File: src/rtl/clint_timer.sv
// CLINT-style machine timer and software interrupt block on a valid/ready bus.
// Define CLINT_PRESCALER_EN to divide the mtime tick by PRESCALE.
`timescale 1ns/1ps
module clint_timer #(
    parameter logic [31:0] BASE_ADDR = 32'h0200_0000,
    parameter int          PRESCALE  = 1
) (
    input  logic        clk,
    input  logic        rst,
    input  logic        memory_valid,
    input  logic        memory_instr,
    input  logic [31:0] memory_addr,
    input  logic [31:0] memory_wdata,
    input  logic [3:0]  memory_wstrb,
    output logic [31:0] memory_rdata,
    output logic        memory_ready,
    output logic [63:0] mtime,
    output logic        mtip,
    output logic        msip
);
    typedef enum logic {S_IDLE, S_RESP} state_t;

    localparam logic [13:0] OFF_MSIP  = 14'h0000;
    localparam logic [13:0] OFF_CMPLO = 14'h1000;
    localparam logic [13:0] OFF_CMPHI = 14'h1001;
    localparam logic [13:0] OFF_TLO   = 14'h2FFE;
    localparam logic [13:0] OFF_THI   = 14'h2FFF;

    if (PRESCALE < 1 || PRESCALE > 65535) begin : g_bad_prescale
        $error("clint_timer: PRESCALE must be 1..65535");
    end

    state_t      r_state;
    state_t      w_next;
    logic        w_sel;
    logic        w_accept;
    logic        w_wr;
    logic        w_wr_msip;
    logic        w_wr_clo;
    logic        w_wr_chi;
    logic        w_wr_tlo;
    logic        w_wr_thi;
    logic        w_tick;
    logic        w_unused;
    logic [13:0] w_off;
    logic [31:0] w_rd;
    logic [31:0] r_rdata;
    logic [63:0] r_mtime;
    logic [63:0] r_cmp;
    logic        r_msip;
    logic        r_mtip;

    function automatic logic [31:0] f_merge(
        input logic [31:0] old,
        input logic [31:0] wd,
        input logic [3:0]  strb
    );
        logic [31:0] res;
        res = old;
        for (int i = 0; i < 4; i++) begin
            if (strb[i]) res[8*i +: 8] = wd[8*i +: 8];
        end
        return res;
    endfunction

    assign w_off     = memory_addr[15:2];
    assign w_unused  = ^memory_addr[1:0];
    assign w_sel     = memory_valid &&
                       (memory_addr[31:16] == BASE_ADDR[31:16]);
    // Fetches are served as reads and never modify state.
    assign w_wr      = w_accept && !memory_instr &&
                       (memory_wstrb != 4'h0);
    assign w_wr_msip = w_wr && (w_off == OFF_MSIP);
    assign w_wr_clo  = w_wr && (w_off == OFF_CMPLO);
    assign w_wr_chi  = w_wr && (w_off == OFF_CMPHI);
    assign w_wr_tlo  = w_wr && (w_off == OFF_TLO);
    assign w_wr_thi  = w_wr && (w_off == OFF_THI);

    always_ff @(posedge clk or posedge rst) begin
        if (rst) r_state <= S_IDLE;
        else     r_state <= w_next;
    end

    always_comb begin
        w_next   = r_state;
        w_accept = 1'b0;
        case (r_state)
            S_IDLE: begin
                if (w_sel) begin
                    w_accept = 1'b1;
                    w_next   = S_RESP;
                end
            end
            S_RESP:  w_next = S_IDLE;
            default: w_next = S_IDLE;
        endcase
    end

    always_comb begin
        w_rd = '0;
        case (w_off)
            OFF_MSIP:  w_rd = {31'b0, r_msip};
            OFF_CMPLO: w_rd = r_cmp[31:0];
            OFF_CMPHI: w_rd = r_cmp[63:32];
            OFF_TLO:   w_rd = r_mtime[31:0];
            OFF_THI:   w_rd = r_mtime[63:32];
            default:   w_rd = '0;
        endcase
    end

    always_ff @(posedge clk or posedge rst) begin
        if (rst) r_rdata <= '0;
        else     r_rdata <= w_accept ? w_rd : 32'h0;
    end

`ifdef CLINT_PRESCALER_EN
    logic [15:0] r_pre;

    assign w_tick = (r_pre == 16'(PRESCALE - 1));

    always_ff @(posedge clk or posedge rst) begin
        if (rst)
            r_pre <= '0;
        else if (w_wr_tlo || w_wr_thi || w_tick)
            r_pre <= '0;
        else
            r_pre <= r_pre + 16'd1;
    end
`else
    assign w_tick = 1'b1;
`endif

    // A software write replaces the tick for that cycle.
    always_ff @(posedge clk or posedge rst) begin
        if (rst)
            r_mtime <= '0;
        else if (w_wr_tlo)
            r_mtime[31:0] <= f_merge(r_mtime[31:0],
                                     memory_wdata, memory_wstrb);
        else if (w_wr_thi)
            r_mtime[63:32] <= f_merge(r_mtime[63:32],
                                      memory_wdata, memory_wstrb);
        else if (w_tick)
            r_mtime <= r_mtime + 64'd1;
    end

    always_ff @(posedge clk or posedge rst) begin
        if (rst) begin
            r_cmp  <= '1;
            r_msip <= 1'b0;
            r_mtip <= 1'b0;
        end else begin
            if (w_wr_clo)
                r_cmp[31:0] <= f_merge(r_cmp[31:0],
                                       memory_wdata, memory_wstrb);
            if (w_wr_chi)
                r_cmp[63:32] <= f_merge(r_cmp[63:32],
                                        memory_wdata, memory_wstrb);
            if (w_wr_msip && memory_wstrb[0])
                r_msip <= memory_wdata[0];
            r_mtip <= (r_mtime >= r_cmp);
        end
    end

    assign memory_ready = (r_state == S_RESP);
    assign memory_rdata = r_rdata;
    assign mtime        = r_mtime;
    assign mtip         = r_mtip;
    assign msip         = r_msip;
endmodule

File: config.mk
export PLATFORM = ihp-sg13g2
export DESIGN_NAME = clint_timer
export DESIGN_NICKNAME = d
export VERILOG_FILES = /design/src/rtl/clint_timer.sv
export SDC_FILE = /design/constraint.sdc
export NUM_CORES = 1
export LEC_CHECK = 0
export ABC_AREA = 1
export ABC_CLOCK_PERIOD_IN_PS = 7400
export BUFFER_PORTS_ARGS = -buffer_cell sg13g2_buf_2
export CAP_MARGIN = 10
export CORE_ASPECT_RATIO = 2
export CORE_MARGIN = 22
export CORE_UTILIZATION = 62
export DETAILED_ROUTE_END_ITERATION = 8
export GPL_TIMING_DRIVEN = 0
export MAX_ROUTING_LAYER = Metal4
export PLACE_DENSITY = 0.88
export SKIP_CTS_REPAIR_TIMING = 1
export SYNTH_ARGS = -nofsm -noshare
export SYNTH_HDL_FRONTEND = slang
export SYNTH_SLANG_ARGS = --single-unit
File: constraint.sdc
create_clock -name clk -period 7.4 [get_ports clk]
set_input_delay 1.48 -clock clk [delete_from_list [all_inputs] [get_ports clk]]
set_output_delay 1.48 -clock clk [all_outputs]
set_load 0.005 [all_outputs]
# Yosys cells after proc, flatten, opt, wreduce, memory -nomap -nowiden
# Index checks and enable logic that the tools add are counted.
dict set report word_totals {
  word_cells 78
  output_inout_bits 99
  register_bits 163
  in_bits 72
}
dict set report classes {
  n_lt_le_gt_ge 1
  reduce_logical 28
  eq_ne 14
  bitwise_logic 2
  add_sub_neg 1
  n_mux 12
}
# op count
set op_table {}
lappend op_table {{case mux 32 bit (5 select lines)} 1}
lappend op_table {{2-to-1 mux 32 bit} 4}
lappend op_table {{adder 64 x 1 -> 64 bit, second input constant} 1}
lappend op_table {{>= comparator 64 bit} 1}
lappend op_table {{2-to-1 mux 8 bit} 4}
lappend op_table {{AND reduction 2 bit} 16}
lappend op_table {{== test 14 x 13 -> 1 bit, second input constant} 2}
lappend op_table {{== test 14 bit, second input constant} 2}
lappend op_table {{inequality test 2 bit, second input constant} 9}
lappend op_table {{== test 16 x 10 -> 1 bit, second input constant} 1}
lappend op_table {{zero test 14 bit} 1}
lappend op_table {{logical AND 1 bit} 9}
lappend op_table {{nonzero test 4 bit} 1}
lappend op_table {{2-to-1 mux 1 bit} 2}
lappend op_table {{inverter 1 bit} 2}
lappend op_table {{case mux 1 bit (2 select lines)} 1}
lappend op_table {{zero test 1 bit} 1}

# Depth between registers and ports, before layout
# Gate-level depths: netlist of the first run.
dict set report depth {
  word_depth 9
  ltp_mapped 22
  mapped_depth_nobuf 21
}

# Worst setup path before layout of the first run
# Ideal clock, no wire load.
dict set report synth_timing {
  path_kind {input port to flip-flop}
  startpoint {in memory_addr[28]}
  endpoint {reg r_mtime[20] (netlist: mtime[20])}
  t_arrival_ps 2988
  stages 15
  setup_time_ps 125
  t_required_ps 7275
  n_path_buf 1
  slack_ps 4287
  path_cell_list {nor4_1 inv_1 nor3_1 inv_1 nor2_1 inv_1 nor2_1 nand2_1 inv_1 buf_1 a21oi_1 inv_1 a21oi_1 o21ai_1 o21ai_1}
}
dict set report synth_between {
  elab_chain_len 9
  word_cells_on_any_way 12
  cone_classes {eq/ne: 3; mux: 3; reduce/logical: 6}
}
# element line_no
set synth_lines {}
lappend synth_lines {{start, declared} 12} ;# input logic [31:0] memory_addr,
lappend synth_lines {{== test 16 x 10 -> 1 bit *} 69} ;# (memory_addr[31:16] == BASE_ADDR[31:16]);
lappend synth_lines {{logical AND 1 bit *} 68} ;# assign w_sel = memory_valid &&
lappend synth_lines {{2-to-1 mux 1 bit *} 89} ;# if (w_sel) begin
lappend synth_lines {{2-to-1 mux 1 bit *} 87} ;# case (r_state)
lappend synth_lines {{logical AND 1 bit * (2 in series)} 71} ;# assign w_wr = w_accept && !memory_instr &&
lappend synth_lines {{logical AND 1 bit, on equally long branches} {76, 77}}
lappend synth_lines {{inequality test 2 bit (no line)} -}
lappend synth_lines {{AND reduction 2 bit (no line)} -}
lappend synth_lines {{end signal, assigned} 138} ;# r_mtime[31:0] <= f_merge(r_mtime[31:0],
lappend synth_lines {{end signal, assigned} 144} ;# r_mtime <= r_mtime + 64'd1;
lappend synth_lines {{end, declared} 48} ;# logic [63:0] r_mtime;
# Mark *: on every way between the ends. The rest lies on a longest branch, timed or not.
# A chain may end at the register's enable or synchronous reset.

# Worst setup path in the final report of the first run
dict set report layout_timing {
  startpoint {in memory_addr[24]}
  endpoint {reg r_mtime[4] (netlist: mtime[4])}
}
# The elaborated chain is that of the path after synthesis.

==> run_summary.xml, run 1 <==
<?xml version="1.0" encoding="UTF-8"?>
<metrics>
  <group name="status">
    <metric name="run_status" unit="">finished with violations</metric>
    <metric name="failed_checks" unit="">fanout limit</metric>
  </group>
  <group name="worst_setup_path">
    <metric name="worstPathMaxFanout" unit="">8</metric>
    <metric name="timing.critical_path.slowest_cell_delay" unit="ns">0.43</metric>
    <metric name="startpoint" unit="">memory_addr[24]</metric>
    <metric name="cp-start-kind" unit="">input port</metric>
    <metric name="endpoint_kind" unit="">flip-flop</metric>
    <metric name="regToRegEndpoint" unit="">mtime[62]</metric>
    <metric name="criticalPathCategory" unit="">input port to flip-flop</metric>
    <metric name="r2r.worst_path.cells" unit="">19</metric>
    <metric name="crit_path_cell_trace" unit="">buf_2, nor4_1, nand2_1, nor2_1, nand2_1, inv_1, buf_1, buf_1, buf_1, buf_1, o21ai_1, a21oi_1, a21oi_1</metric>
    <metric name="total_stage_count_of_the_critical_path" unit="">13</metric>
    <metric name="critPathTopFamily" unit="">simple AND/OR/NAND/NOR gates</metric>
    <metric name="timing.rr.start" unit="">mtime[0]</metric>
    <metric name="crit_arrival" unit="ns">4.08</metric>
    <metric name="setup.reg_to_reg.worst_slack" unit="ns">3.66</metric>
    <metric name="critical-path-top-cell-by-count" unit="">sg13g2_buf_1</metric>
    <metric name="cp_slowest_cell" unit="">sg13g2_nor4_1</metric>
    <metric name="required" unit="ns">7.65</metric>
    <metric name="critical_path.n_buffers_inverters" unit="">6</metric>
  </group>
  <group name="yosys">
    <metric name="synth_commonest_cells" unit="">218 x sg13g2_nand2_1, 211 x sg13g2_o21ai_1, 206 x sg13g2_inv_1</metric>
    <metric name="synthesis.area" unit="um2">17950</metric>
    <metric name="ys.flop_type" unit="">sg13g2_dfrbpq_1</metric>
    <metric name="synth_largest_type_area_fraction" unit="%">44.49</metric>
    <metric name="postSynthCellCount" unit="">1342</metric>
    <metric name="synthDominantAreaCellType" unit="">sg13g2_dfrbpq_1</metric>
    <metric name="postSynthRegisterBits" unit="">163</metric>
    <metric name="synth-warning-count" unit="">1</metric>
    <metric name="ys_top_cells_by_area" unit="">sg13g2_dfrbpq_1 44%, sg13g2_o21ai_1 11%, sg13g2_nand2_1 8.8%</metric>
    <metric name="synth.lib_cells_used.distinct" unit="">32</metric>
    <metric name="synthMostInstantiatedCell" unit="">sg13g2_nand2_1</metric>
    <metric name="syn-mean-instance-area" unit="um2">13.38</metric>
    <metric name="synth_sequential_area_ratio" unit="%">44.49</metric>
    <metric name="synthesis.nets" unit="">1414</metric>
  </group>
  <group name="floorplanning">
    <metric name="core_region_area" unit="um2">28580</metric>
    <metric name="row_count" unit="">63</metric>
    <metric name="die-height" unit="um">284.6</metric>
    <metric name="io-pin-count" unit="">171</metric>
    <metric name="die_area" unit="um2">46770</metric>
    <metric name="die_x" unit="um">164.3</metric>
    <metric name="tap_cells" unit="">0</metric>
    <metric name="initial_core_util" unit="%">62.82</metric>
  </group>
  <group name="clock_network">
    <metric name="ctsLongestPathBuffers" unit="">3</metric>
    <metric name="worst_setup_hold_path_clk_slew" unit="ns">0.02</metric>
    <metric name="cts_num_sinks" unit="">163</metric>
    <metric name="tritoncts" unit="">done</metric>
    <metric name="clockRootBuffer" unit="">sg13g2_buf_8</metric>
    <metric name="cts_max_level" unit="">5</metric>
    <metric name="cts_made_buffers" unit="">49</metric>
    <metric name="insertion_delay" unit="ns">0.38</metric>
  </group>
  <group name="route">
    <metric name="post_drt_via_cell_ratio" unit="">7.119</metric>
    <metric name="antenna_left" unit="">0</metric>
    <metric name="firstDrtPassIters" unit="">5</metric>
    <metric name="drcViolationCount" unit="">0</metric>
    <metric name="route.vias.total" unit="">11583</metric>
    <metric name="first_iter_violations" unit="">1362</metric>
    <metric name="wl_metal4" unit="mm">10.34</metric>
    <metric name="final_routed_wirelength_across_all_metal_layers" unit="mm">53.49</metric>
    <metric name="metal3_wirelength" unit="mm">20.53</metric>
    <metric name="routedLengthmetal2" unit="mm">22.62</metric>
    <metric name="avgRoutedWirePerCell" unit="um">32.88</metric>
  </group>
  <group name="power">
    <metric name="worst_ir_drop_vdd" unit="mV">3.353</metric>
    <metric name="netSwitchingFraction" unit="%">15.37</metric>
    <metric name="comb_power_share" unit="%">2.0</metric>
    <metric name="clk_pwr_share" unit="%">43.7</metric>
    <metric name="total_switching_power" unit="mW">0.3327</metric>
    <metric name="power_density_of_the_placed_cells" unit="nW/um2">100.8</metric>
    <metric name="seqPwrFrac" unit="%">54.3</metric>
    <metric name="power_report.internal_total" unit="mW">1.831</metric>
    <metric name="p_leak" unit="nW">581.3</metric>
    <metric name="power.total" unit="mW">2.164</metric>
  </group>
  <group name="grt">
    <metric name="grt_pass1_vias" unit="">10555</metric>
    <metric name="grt_pass1_wl" unit="mm">78.18</metric>
    <metric name="grt_start_max_net_pins" unit="">17</metric>
    <metric name="grt_antenna_before_repair" unit="">0</metric>
    <metric name="global_route.overflow_total" unit="">0</metric>
    <metric name="track_usage" unit="%">21.20</metric>
  </group>
  <group name="hold_path">
    <metric name="min_delay_worst_endpoint" unit="">r_cmp[61]</metric>
    <metric name="hold_path_startpoint" unit="">r_cmp[61]</metric>
    <metric name="min-delay-path-class" unit="">flip-flop to flip-flop</metric>
    <metric name="cell_count_of_the_worst_hold_path" unit="">2</metric>
  </group>
  <group name="final_layout">
    <metric name="nets" unit="">1698</metric>
    <metric name="diodes_inserted" unit="">0</metric>
    <metric name="final_core_util" unit="%">75.12</metric>
    <metric name="layout.filler_cells" unit="">1313</metric>
    <metric name="flow.area_growth_from_synthesis" unit="%">19.58</metric>
    <metric name="drive_above_1_share" unit="%">15.12</metric>
  </group>
  <group name="sta">
    <metric name="setup_viol" unit="">0</metric>
    <metric name="setup-tns-final" unit="ns">0</metric>
    <metric name="worstMarginPinSlew" unit="ns">0.7817</metric>
    <metric name="min_period" unit="ns">3.835</metric>
    <metric name="timing.final.crit_share" unit="%">51.82</metric>
    <metric name="timing_hold_violations_final" unit="">0</metric>
    <metric name="unrepaired_setup_endpoints_after_global_routing" unit="">false</metric>
    <metric name="clock.fmax" unit="GHz">0.2608</metric>
    <metric name="drv_slew" unit="">0</metric>
    <metric name="clock_skew" unit="ns">0.009276</metric>
    <metric name="timing.final.ws_setup" unit="ns">3.565</metric>
    <metric name="pins_over_their_fanout_limit" unit="">1</metric>
    <metric name="max_slew_margin" unit="%">68.82</metric>
  </group>
  <group name="placed_design">
    <metric name="gp_congestion" unit="">0.7309</metric>
    <metric name="place_ws" unit="ns">3.266</metric>
    <metric name="dp.final_hpwl" unit="mm">42.32</metric>
    <metric name="io_buffer_count" unit="">167</metric>
  </group>
  <group name="flow_run">
    <metric name="maxCapViolations" unit="">0</metric>
  </group>
</metrics>
cell type report:
class                   count  area, um2  share of cell area [%]
multi-input cells         898       8168                   38.05
flip-flops and latches    163       7985                   37.20
repair buffers            233       1994                   9.289
clock buffers              49       1504                   7.007
inverters                 213       1172                   5.460
plain buffers              68      626.0                   2.916
clock inverters             3      16.33                 0.07607
cell usage in the layout, fill, tap and decap left out, types with 7 or more instances in the layout:
cell,instances
sg13g2_nand2_1,218
sg13g2_o21ai_1,211
sg13g2_inv_1,209
sg13g2_buf_2,167
sg13g2_dfrbpq_1,163
sg13g2_buf_1,122
sg13g2_a21oi_1,119
sg13g2_a22oi_1,85
sg13g2_nor2_1,57
sg13g2_nand3_1,44
sg13g2_buf_8,38
sg13g2_nor3_1,33
sg13g2_xnor2_1,22
sg13g2_nor4_1,20
sg13g2_nand2b_1,18
sg13g2_buf_16,16
sg13g2_nand4_1,15
sg13g2_nor2b_1,13
sg13g2_a21o_1,10
sg13g2_buf_4,7
sg13g2_inv_2,7
power by group through the flow:
| stage | clock network, mW | logic, mW | registers (mW) |
|---|---|---|---|
| after detailed placement | 0 | 0.0421 | 1.19 |
| final | 0.946 | 0.0432 | 1.18 |
| after floorplan | 0 | 0.0136 | 1.19 |
| after global placement | 0 | 0.0367 | 1.20 |
| after global routing | 0.981 | 0.0464 | 1.17 |
| after CTS | 0.942 | 0.0425 | 1.18 |
layer usage:
layer | track usage, % | part of all wire, %
Metal5 | - | 0
Metal4 | 5.260 | 19
Metal3 | 20.10 | 38
Metal2 | 38.55 | 42
worst min-delay path, delay by kind of cell (launching register included):
family	cells	cell delay, ns
flip-flops	1	0.17
AO/OA/AOI/OAI	1	0.04
AND/OR/NAND/NOR	1	0.04
worst max-delay path by stage:
stage / slack (ns) / endpoint
4_1_cts: 3.67 / mtime[4]
2_1_floorplan: 2.94 / memory_rdata[0]
6_report: 3.57 / mtime[4]
3_5_place_dp: 3.27 / mtime[4]
3_3_place_gp: 1.78 / r_cmp[60]
5_1_grt: 3.43 / mtime[4]
metrics by stage:
stage / instance area [um2] / std cells / hold slack (ns)
2_1_floorplan: 17950 / 1342 / 0.2679
3_3_place_gp: 19470 / 1509 / 0.2780
3_5_place_dp: 19950 / 1575 / 0.2810
4_1_cts: 21470 / 1627 / 0.2896
5_1_grt: 21470 / 1627 / 0.3107
6_report: 21470 / 1627 / 0.2892
cells by family (layout without fill, tap and decap cells):
family	after synthesis	after routing	synth area share [%]
mux	2	2	0.2123
simple gates	443	443	20.49
xor+xnor	22	22	1.779
buf+inv	281	566	10.02
compound gates	431	431	23.01
flops	163	163	44.49
sequential cells by signal, summed over array words and instances (netlist names):
| register | flops |
|---|---|
| mtip | 1 |
| r_cmp | 64 |
| msip | 1 |
| memory_rdata | 32 |
| memory_ready | 1 |
| mtime | 64 |
Power figures use the tool's default switching activity.
==> run 2, diff against run 1 <==
--- a/config.mk
+++ b/config.mk
@@ -6,16 +6,16 @@
 export NUM_CORES = 1
 export LEC_CHECK = 0
 export ABC_AREA = 1
-export ABC_CLOCK_PERIOD_IN_PS = 7400
+export ABC_CLOCK_PERIOD_IN_PS = 3200
 export BUFFER_PORTS_ARGS = -buffer_cell sg13g2_buf_2
 export CAP_MARGIN = 10
 export CORE_ASPECT_RATIO = 2
 export CORE_MARGIN = 22
-export CORE_UTILIZATION = 62
+export CORE_UTILIZATION = 52
 export DETAILED_ROUTE_END_ITERATION = 8
 export GPL_TIMING_DRIVEN = 0
 export MAX_ROUTING_LAYER = Metal4
-export PLACE_DENSITY = 0.88
+export PLACE_DENSITY = 0.78
 export SKIP_CTS_REPAIR_TIMING = 1
 export SYNTH_ARGS = -nofsm -noshare
 export SYNTH_HDL_FRONTEND = slang
==> constraint.sdc (replaced) <==
create_clock -name clk -period 3.2 [get_ports clk]
set_input_delay 0.64 -clock clk [delete_from_list [all_inputs] [get_ports clk]]
set_output_delay 0.64 -clock clk [all_outputs]
set_load 0.005 [all_outputs]
==> run_summary.xml, run 2 (synthesis gave the netlist of run 1 again) <==
<?xml version="1.0" encoding="UTF-8"?>
<metrics>
  <group name="worst_setup_path">
    <metric name="worstPathMaxFanout" unit="">6</metric>
    <metric name="critPathTopFamily" unit="">simple AND/OR/NAND/NOR gates</metric>
    <metric name="critical_path.n_buffers_inverters" unit="">6</metric>
    <metric name="crit_path_cell_trace" unit="">buf_8, nand2_2, nor3_2, nand4_1, buf_4, nor3_2, nand4_1, nor3_2, nand4_1, buf_4, nor3_2, nand3_1, buf_4, nor3_2, buf_8, nand4_1, buf_2, nor3_2, a21oi_1, nor2_1, o21ai_1</metric>
    <metric name="timing.critical_path.slowest_cell_delay" unit="ns">0.22</metric>
    <metric name="endpoint_kind" unit="">flip-flop</metric>
    <metric name="critical-path-top-cell-by-count" unit="">sg13g2_nor3_2</metric>
    <metric name="crit_arrival" unit="ns">3.31</metric>
    <metric name="criticalPathCategory" unit="">flip-flop to flip-flop</metric>
    <metric name="required" unit="ns">3.44</metric>
    <metric name="cp_slowest_cell" unit="">sg13g2_nand4_1</metric>
    <metric name="cp-start-kind" unit="">flip-flop</metric>
  </group>
  <group name="final_layout">
    <metric name="multi_input_gate_area" unit="um2">8187</metric>
    <metric name="nets" unit="">1731</metric>
    <metric name="drive_above_1_share" unit="%">15.90</metric>
    <metric name="ff_latch_area" unit="um2">7989</metric>
    <metric name="final_core_util" unit="%">63.72</metric>
    <metric name="layout.filler_cells" unit="">1842</metric>
    <metric name="diodes_inserted" unit="">0</metric>
    <metric name="most_common_cell_after_layout_fill_and_taps_aside" unit="">sg13g2_nand2_1</metric>
    <metric name="final_cell_mix" unit="">217 x sg13g2_nand2_1, 211 x sg13g2_o21ai_1, 206 x sg13g2_inv_1</metric>
    <metric name="flow.area_growth_from_synthesis" unit="%">21.32</metric>
    <metric name="instances_no_fill" unit="">1660</metric>
  </group>
  <group name="placed_design">
    <metric name="io_buffer_count" unit="">167</metric>
    <metric name="placed_cells_incl_taps" unit="">1577</metric>
    <metric name="place_ws" unit="ns">-0.4105</metric>
    <metric name="gp_congestion" unit="">0.7086</metric>
    <metric name="dp.final_hpwl" unit="mm">43.49</metric>
  </group>
  <group name="power">
    <metric name="power_report.internal_total" unit="mW">4.234</metric>
    <metric name="p_leak" unit="nW">897.0</metric>
    <metric name="total_switching_power" unit="mW">0.7726</metric>
    <metric name="worst_ir_drop_vdd" unit="mV">3.929</metric>
    <metric name="power_density_of_the_placed_cells" unit="nW/um2">229.9</metric>
    <metric name="netSwitchingFraction" unit="%">15.43</metric>
    <metric name="clk_pwr_share" unit="%">43.7</metric>
    <metric name="comb_power_share" unit="%">2.0</metric>
    <metric name="seqPwrFrac" unit="%">54.3</metric>
    <metric name="power.total" unit="mW">5.007</metric>
  </group>
  <group name="route">
    <metric name="route.vias.total" unit="">11478</metric>
    <metric name="drcViolationCount" unit="">0</metric>
    <metric name="avgRoutedWirePerCell" unit="um">32.72</metric>
    <metric name="final_routed_wirelength_across_all_metal_layers" unit="mm">54.32</metric>
    <metric name="post_drt_via_cell_ratio" unit="">6.914</metric>
    <metric name="wl_metal4" unit="mm">8.252</metric>
    <metric name="first_iter_violations" unit="">1097</metric>
    <metric name="metal3_wirelength" unit="mm">20.88</metric>
    <metric name="firstDrtPassIters" unit="">5</metric>
    <metric name="top_layer" unit="">Metal4</metric>
    <metric name="antenna_left" unit="">0</metric>
    <metric name="routedLengthmetal2" unit="mm">25.19</metric>
  </group>
  <group name="clock_network">
    <metric name="worst_setup_hold_path_clk_slew" unit="ns">0.03</metric>
    <metric name="cts_made_buffers" unit="">49</metric>
    <metric name="clockRootBuffer" unit="">sg13g2_buf_8</metric>
    <metric name="tritoncts" unit="">done</metric>
    <metric name="cts_max_level" unit="">5</metric>
    <metric name="ctsLongestPathBuffers" unit="">3</metric>
    <metric name="cts_num_sinks" unit="">163</metric>
    <metric name="insertion_delay" unit="ns">0.38</metric>
  </group>
  <group name="sta">
    <metric name="min_period" unit="ns">3.068</metric>
    <metric name="timing_hold_violations_final" unit="">0</metric>
    <metric name="worstMarginPinSlew" unit="ns">0.7427</metric>
    <metric name="clock.fmax" unit="GHz">0.3260</metric>
    <metric name="pins_over_their_fanout_limit" unit="">1</metric>
    <metric name="timing.final.crit_share" unit="%">95.86</metric>
    <metric name="setup_viol" unit="">0</metric>
    <metric name="timing.final.ws_setup" unit="ns">0.1324</metric>
    <metric name="drv_slew" unit="">0</metric>
    <metric name="clock_skew" unit="ns">0.01409</metric>
    <metric name="max_slew_margin" unit="%">70.38</metric>
  </group>
  <group name="status">
    <metric name="run_status" unit="">finished with violations</metric>
    <metric name="failed_checks" unit="">fanout limit</metric>
  </group>
  <group name="flow_run">
    <metric name="maxCapViolations" unit="">0</metric>
  </group>
  <group name="grt">
    <metric name="grt_pass1_wl" unit="mm">77.78</metric>
    <metric name="grt_antenna_before_repair" unit="">0</metric>
    <metric name="grt_pass1_vias" unit="">10163</metric>
    <metric name="track_usage" unit="%">18.55</metric>
    <metric name="grt_start_max_net_pins" unit="">17</metric>
    <metric name="global_route.overflow_total" unit="">0</metric>
  </group>
  <group name="floorplanning">
    <metric name="io-pin-count" unit="">171</metric>
    <metric name="row_count" unit="">69</metric>
    <metric name="tap_cells" unit="">0</metric>
    <metric name="die-height" unit="um">306.8</metric>
    <metric name="initial_core_util" unit="%">52.52</metric>
    <metric name="die_area" unit="um2">53800</metric>
    <metric name="die_x" unit="um">175.4</metric>
    <metric name="core_region_area" unit="um2">34180</metric>
  </group>
  <group name="hold_path">
    <metric name="min-delay-path-class" unit="">flip-flop to flip-flop</metric>
  </group>
</metrics>
## run 2: power groups by stage
| stage | combinational [mW] | sequential [mW] | clock (mW) |
|---|---|---|---|
| after global placement | 0.0854 | 2.75 | 0 |
| after floorplan | 0.0314 | 2.75 | 0 |
| after global routing | 0.108 | 2.72 | 2.28 |
| after CTS | 0.0990 | 2.72 | 2.18 |
| after detailed placement | 0.0981 | 2.74 | 0 |
| final | 0.100 | 2.72 | 2.19 |
## run 2: layer usage
| layer | vias up | global-route usage (%) |
|---|---|---|
| Metal1 | 5310 | - |
| Metal2 | 5228 | 36.35 |
| Metal3 | 940 | 17.40 |
| Metal4 | 0 | 2.255 |
| Metal5 | - | - |
## run 2: tightest hold or removal path, delay by kind of cell, from the launching register on
family	cells	cell delay, ns
compound gates	1	0.04
flops	1	0.17
simple gates	1	0.04
## run 2: worst paths after layout
kind / from / endpoint / slack [ns] / cells past startpoint
max in group asynchronous: rst / r_cmp[63] / 1.76 / 6
max: mtime[0] / mtime[58] / 0.13 / 21
max reg2reg: mtime[0] / mtime[58] / 0.13 / 21
min: r_cmp[61] / r_cmp[61] / 0.29 / 2
min reg2reg: r_cmp[61] / r_cmp[61] / 0.29 / 2
min in group asynchronous: rst / r_cmp[41] / 0.90 / 4
## run 2: cell type report
| cell class | instances | area share, % |
|---|---|---|
| Timing Repair Buffer | 266 | 10.46 |
| Buffer | 68 | 2.874 |
| Inverter | 213 | 5.407 |
| Multi-Input combinational cell | 898 | 37.59 |
| Sequential cell | 163 | 36.68 |
| Clock inverter | 3 | 0.07498 |
| Clock buffer | 49 | 6.907 |
## run 2: stage by stage
| step | instance area, um2 | TNS [ns] | hold slack [ns] |
|---|---|---|---|
| after floorplan | 17950 | 0 | 0.2679 |
| after global placement | 19470 | -2.166 | 0.2780 |
| after detailed placement | 19960 | -3.135 | 0.2818 |
| after CTS | 21480 | -3.289 | 0.2903 |
| after global routing | 21780 | -0.09769 | 0.3107 |
| final | 21780 | 0 | 0.2902 |
==> run 3, diff against run 2 <==
--- a/config.mk
+++ b/config.mk
@@ -6,16 +6,16 @@
 export NUM_CORES = 1
 export LEC_CHECK = 0
 export ABC_AREA = 1
-export ABC_CLOCK_PERIOD_IN_PS = 3200
+export ABC_CLOCK_PERIOD_IN_PS = 3230
 export BUFFER_PORTS_ARGS = -buffer_cell sg13g2_buf_2
 export CAP_MARGIN = 10
 export CORE_ASPECT_RATIO = 2
 export CORE_MARGIN = 22
-export CORE_UTILIZATION = 52
+export CORE_UTILIZATION = 58
 export DETAILED_ROUTE_END_ITERATION = 8
 export GPL_TIMING_DRIVEN = 0
 export MAX_ROUTING_LAYER = Metal4
-export PLACE_DENSITY = 0.78
+export PLACE_DENSITY = 0.83
 export SKIP_CTS_REPAIR_TIMING = 1
 export SYNTH_ARGS = -nofsm -noshare
 export SYNTH_HDL_FRONTEND = slang
==> constraint.sdc (replaced) <==
create_clock -name clk -period 3.23 [get_ports clk]
set_input_delay 0.646 -clock clk [delete_from_list [all_inputs] [get_ports clk]]
set_output_delay 0.646 -clock clk [all_outputs]
set_load 0.005 [all_outputs]
==> run_summary.xml, run 3 (synthesis gave the netlist of run 1 again) <==
<?xml version="1.0" encoding="UTF-8"?>
<metrics>
  <group name="status">
    <metric name="run_status" unit="">finished with violations</metric>
    <metric name="failed_checks" unit="">fanout limit</metric>
  </group>
  <group name="final_layout">
    <metric name="nets" unit="">1715</metric>
    <metric name="flow.area_growth_from_synthesis" unit="%">20.60</metric>
    <metric name="diodes_inserted" unit="">0</metric>
    <metric name="most_common_cell_after_layout_fill_and_taps_aside" unit="">sg13g2_nand2_1</metric>
    <metric name="final_cell_mix" unit="">217 x sg13g2_nand2_1, 211 x sg13g2_o21ai_1, 207 x sg13g2_inv_1</metric>
    <metric name="drive_above_1_share" unit="%">15.75</metric>
    <metric name="total_non_filler_cell_area_in_the_finished_layout" unit="um2">21650</metric>
  </group>
  <group name="sta">
    <metric name="worstMarginPinSlew" unit="ns">0.7585</metric>
    <metric name="min_period" unit="ns">3.116</metric>
    <metric name="timing.final.crit_share" unit="%">96.47</metric>
    <metric name="unrepaired_setup_endpoints_after_global_routing" unit="">true</metric>
    <metric name="timing_hold_violations_final" unit="">0</metric>
    <metric name="clock_skew" unit="ns">0.009432</metric>
    <metric name="setup_viol" unit="">0</metric>
    <metric name="max_slew_margin" unit="%">69.75</metric>
    <metric name="drv_slew" unit="">0</metric>
    <metric name="hold_ws" unit="ns">0.2870</metric>
    <metric name="clock.fmax" unit="GHz">0.3209</metric>
    <metric name="pins_over_their_fanout_limit" unit="">1</metric>
  </group>
  <group name="clock_network">
    <metric name="insertion_delay" unit="ns">0.38</metric>
    <metric name="cts_num_sinks" unit="">163</metric>
    <metric name="ctsLongestPathBuffers" unit="">3</metric>
    <metric name="worst_setup_hold_path_clk_slew" unit="ns">0.03</metric>
    <metric name="tritoncts" unit="">done</metric>
    <metric name="cts_made_buffers" unit="">49</metric>
    <metric name="cts_max_level" unit="">5</metric>
    <metric name="clockRootBuffer" unit="">sg13g2_buf_8</metric>
  </group>
  <group name="power">
    <metric name="power_density_of_the_placed_cells" unit="nW/um2">228.8</metric>
    <metric name="worst_ir_drop_vdd" unit="mV">4.616</metric>
    <metric name="p_leak" unit="nW">687.8</metric>
  </group>
  <group name="placed_design">
    <metric name="gp_congestion" unit="">0.7237</metric>
    <metric name="io_buffer_count" unit="">167</metric>
    <metric name="placement.cell_area" unit="um2">19960</metric>
    <metric name="dp.final_hpwl" unit="mm">42.90</metric>
  </group>
  <group name="hold_path">
    <metric name="cell_count_of_the_worst_hold_path" unit="">2</metric>
    <metric name="min_delay_worst_endpoint" unit="">r_cmp[62]</metric>
    <metric name="min-delay-path-class" unit="">flip-flop to flip-flop</metric>
    <metric name="hold_path_startpoint" unit="">r_cmp[62]</metric>
  </group>
  <group name="worst_setup_path">
    <metric name="crit_arrival" unit="ns">3.35</metric>
    <metric name="regToRegEndpoint" unit="">mtime[55]</metric>
    <metric name="setup.reg_to_reg.worst_slack" unit="ns">0.11</metric>
    <metric name="required" unit="ns">3.47</metric>
    <metric name="endpoint_kind" unit="">flip-flop</metric>
    <metric name="cp-start-kind" unit="">flip-flop</metric>
    <metric name="criticalPathCategory" unit="">flip-flop to flip-flop</metric>
    <metric name="worstPathMaxFanout" unit="">6</metric>
    <metric name="timing.rr.start" unit="">mtime[0]</metric>
    <metric name="r2r.worst_path.cells" unit="">23</metric>
  </group>
  <group name="grt">
    <metric name="track_usage" unit="%">19.94</metric>
    <metric name="grt_pass1_vias" unit="">10368</metric>
    <metric name="grt_antenna_before_repair" unit="">0</metric>
    <metric name="grt_start_max_net_pins" unit="">17</metric>
    <metric name="global_route.overflow_total" unit="">0</metric>
    <metric name="grt_pass1_wl" unit="mm">77.38</metric>
  </group>
  <group name="floorplanning">
    <metric name="row_count" unit="">65</metric>
    <metric name="io-pin-count" unit="">171</metric>
    <metric name="initial_core_util" unit="%">58.77</metric>
    <metric name="core_region_area" unit="um2">30550</metric>
    <metric name="tap_cells" unit="">0</metric>
    <metric name="die_x" unit="um">168.4</metric>
    <metric name="die_area" unit="um2">49310</metric>
    <metric name="die-height" unit="um">292.8</metric>
  </group>
  <group name="route">
    <metric name="first_iter_violations" unit="">1066</metric>
    <metric name="route.vias.total" unit="">11478</metric>
    <metric name="final_routed_wirelength_across_all_metal_layers" unit="mm">53.17</metric>
    <metric name="post_drt_via_cell_ratio" unit="">6.982</metric>
    <metric name="drcViolationCount" unit="">0</metric>
    <metric name="firstDrtPassIters" unit="">5</metric>
    <metric name="antenna_left" unit="">0</metric>
    <metric name="avgRoutedWirePerCell" unit="um">32.34</metric>
  </group>
  <group name="flow_run">
    <metric name="maxCapViolations" unit="">0</metric>
  </group>
</metrics>
==> run 3: worst max-delay path: stages (launching register included) <==
cell	delay, ns
sg13g2_dfrbpq_1	0.20
sg13g2_buf_8	0.09
sg13g2_nand2_2	0.07
sg13g2_nor3_2	0.15
sg13g2_nand4_1	0.14
sg13g2_buf_4	0.12
sg13g2_nor3_2	0.12
sg13g2_buf_8	0.11
sg13g2_nand4_1	0.18
sg13g2_nor3_2	0.20
sg13g2_nand4_1	0.14
sg13g2_buf_4	0.12
sg13g2_nor3_2	0.15
sg13g2_buf_2	0.13
sg13g2_inv_2	0.05
sg13g2_nor2b_1	0.10
sg13g2_nand2_2	0.12
sg13g2_nor2_1	0.15
sg13g2_nand2_1	0.15
sg13g2_nor2_2	0.14
sg13g2_nand2_1	0.08
sg13g2_xnor2_1	0.10
sg13g2_a21o_1	0.12
sg13g2_o21ai_1	0.04
==> run 3: layout make-up <==
type                       instances  area (um2)
clock buffer                      49        1504
inverter                         213        1176
clock inverter                     3       16.33
multi-input combinational        898        8179
timing repair buffer             250        2163
fill                            1486        8896
sequential                       163        7985
buffer                            68       626.0
==> run 3: where the power goes <==
part           internal (mW)  switching, mW
clock network           1.47          0.689
registers               2.69     0.00000247
logic                 0.0307         0.0696
total                   4.19          0.759
==> run 3: how the worst max path moves through the flow <==
stage | start | endpoint | slack [ns] | cells past startpoint
6_report | mtime[0] | mtime[55] | 0.11 | 23
5_1_grt | mtime[0] | mtime[47] | -0.06 | 21
4_1_cts | mtime[0] | mtime[62] | -0.38 | 19
3_5_place_dp | mtime[0] | mtime[62] | -0.34 | 19
3_3_place_gp | mtime[0] | mtime[62] | -0.27 | 19
2_1_floorplan | mtime[0] | mtime[62] | 0.83 | 19
==> run 3: stage by stage <==
stage / util [%] / setup WS (ns) / total power [mW] / instances / setup TNS, ns
3_5_place_dp: 65.35 / -0.3449 / 2.813 / 1577 / -2.193
4_1_cts: 70.33 / -0.3812 / 4.952 / 1629 / -2.732
3_3_place_gp: 63.74 / -0.2676 / 2.811 / 1509 / -1.459
5_1_grt: 70.88 / -0.06408 / 5.046 / 1644 / -0.1564
6_report: 70.88 / 0.1139 / 4.954 / 1644 / 0
2_1_floorplan: - / 0.8280 / 2.752 / 1342 / 0
==> run 3: per-layer routing <==
layer	track usage [%]	routed length [um]	up-vias
Metal3	19.06	20800	975
Metal2	36.32	23700	5239
Metal1	-	-	5264
Metal5	-	0	-
Metal4	4.703	8670	0
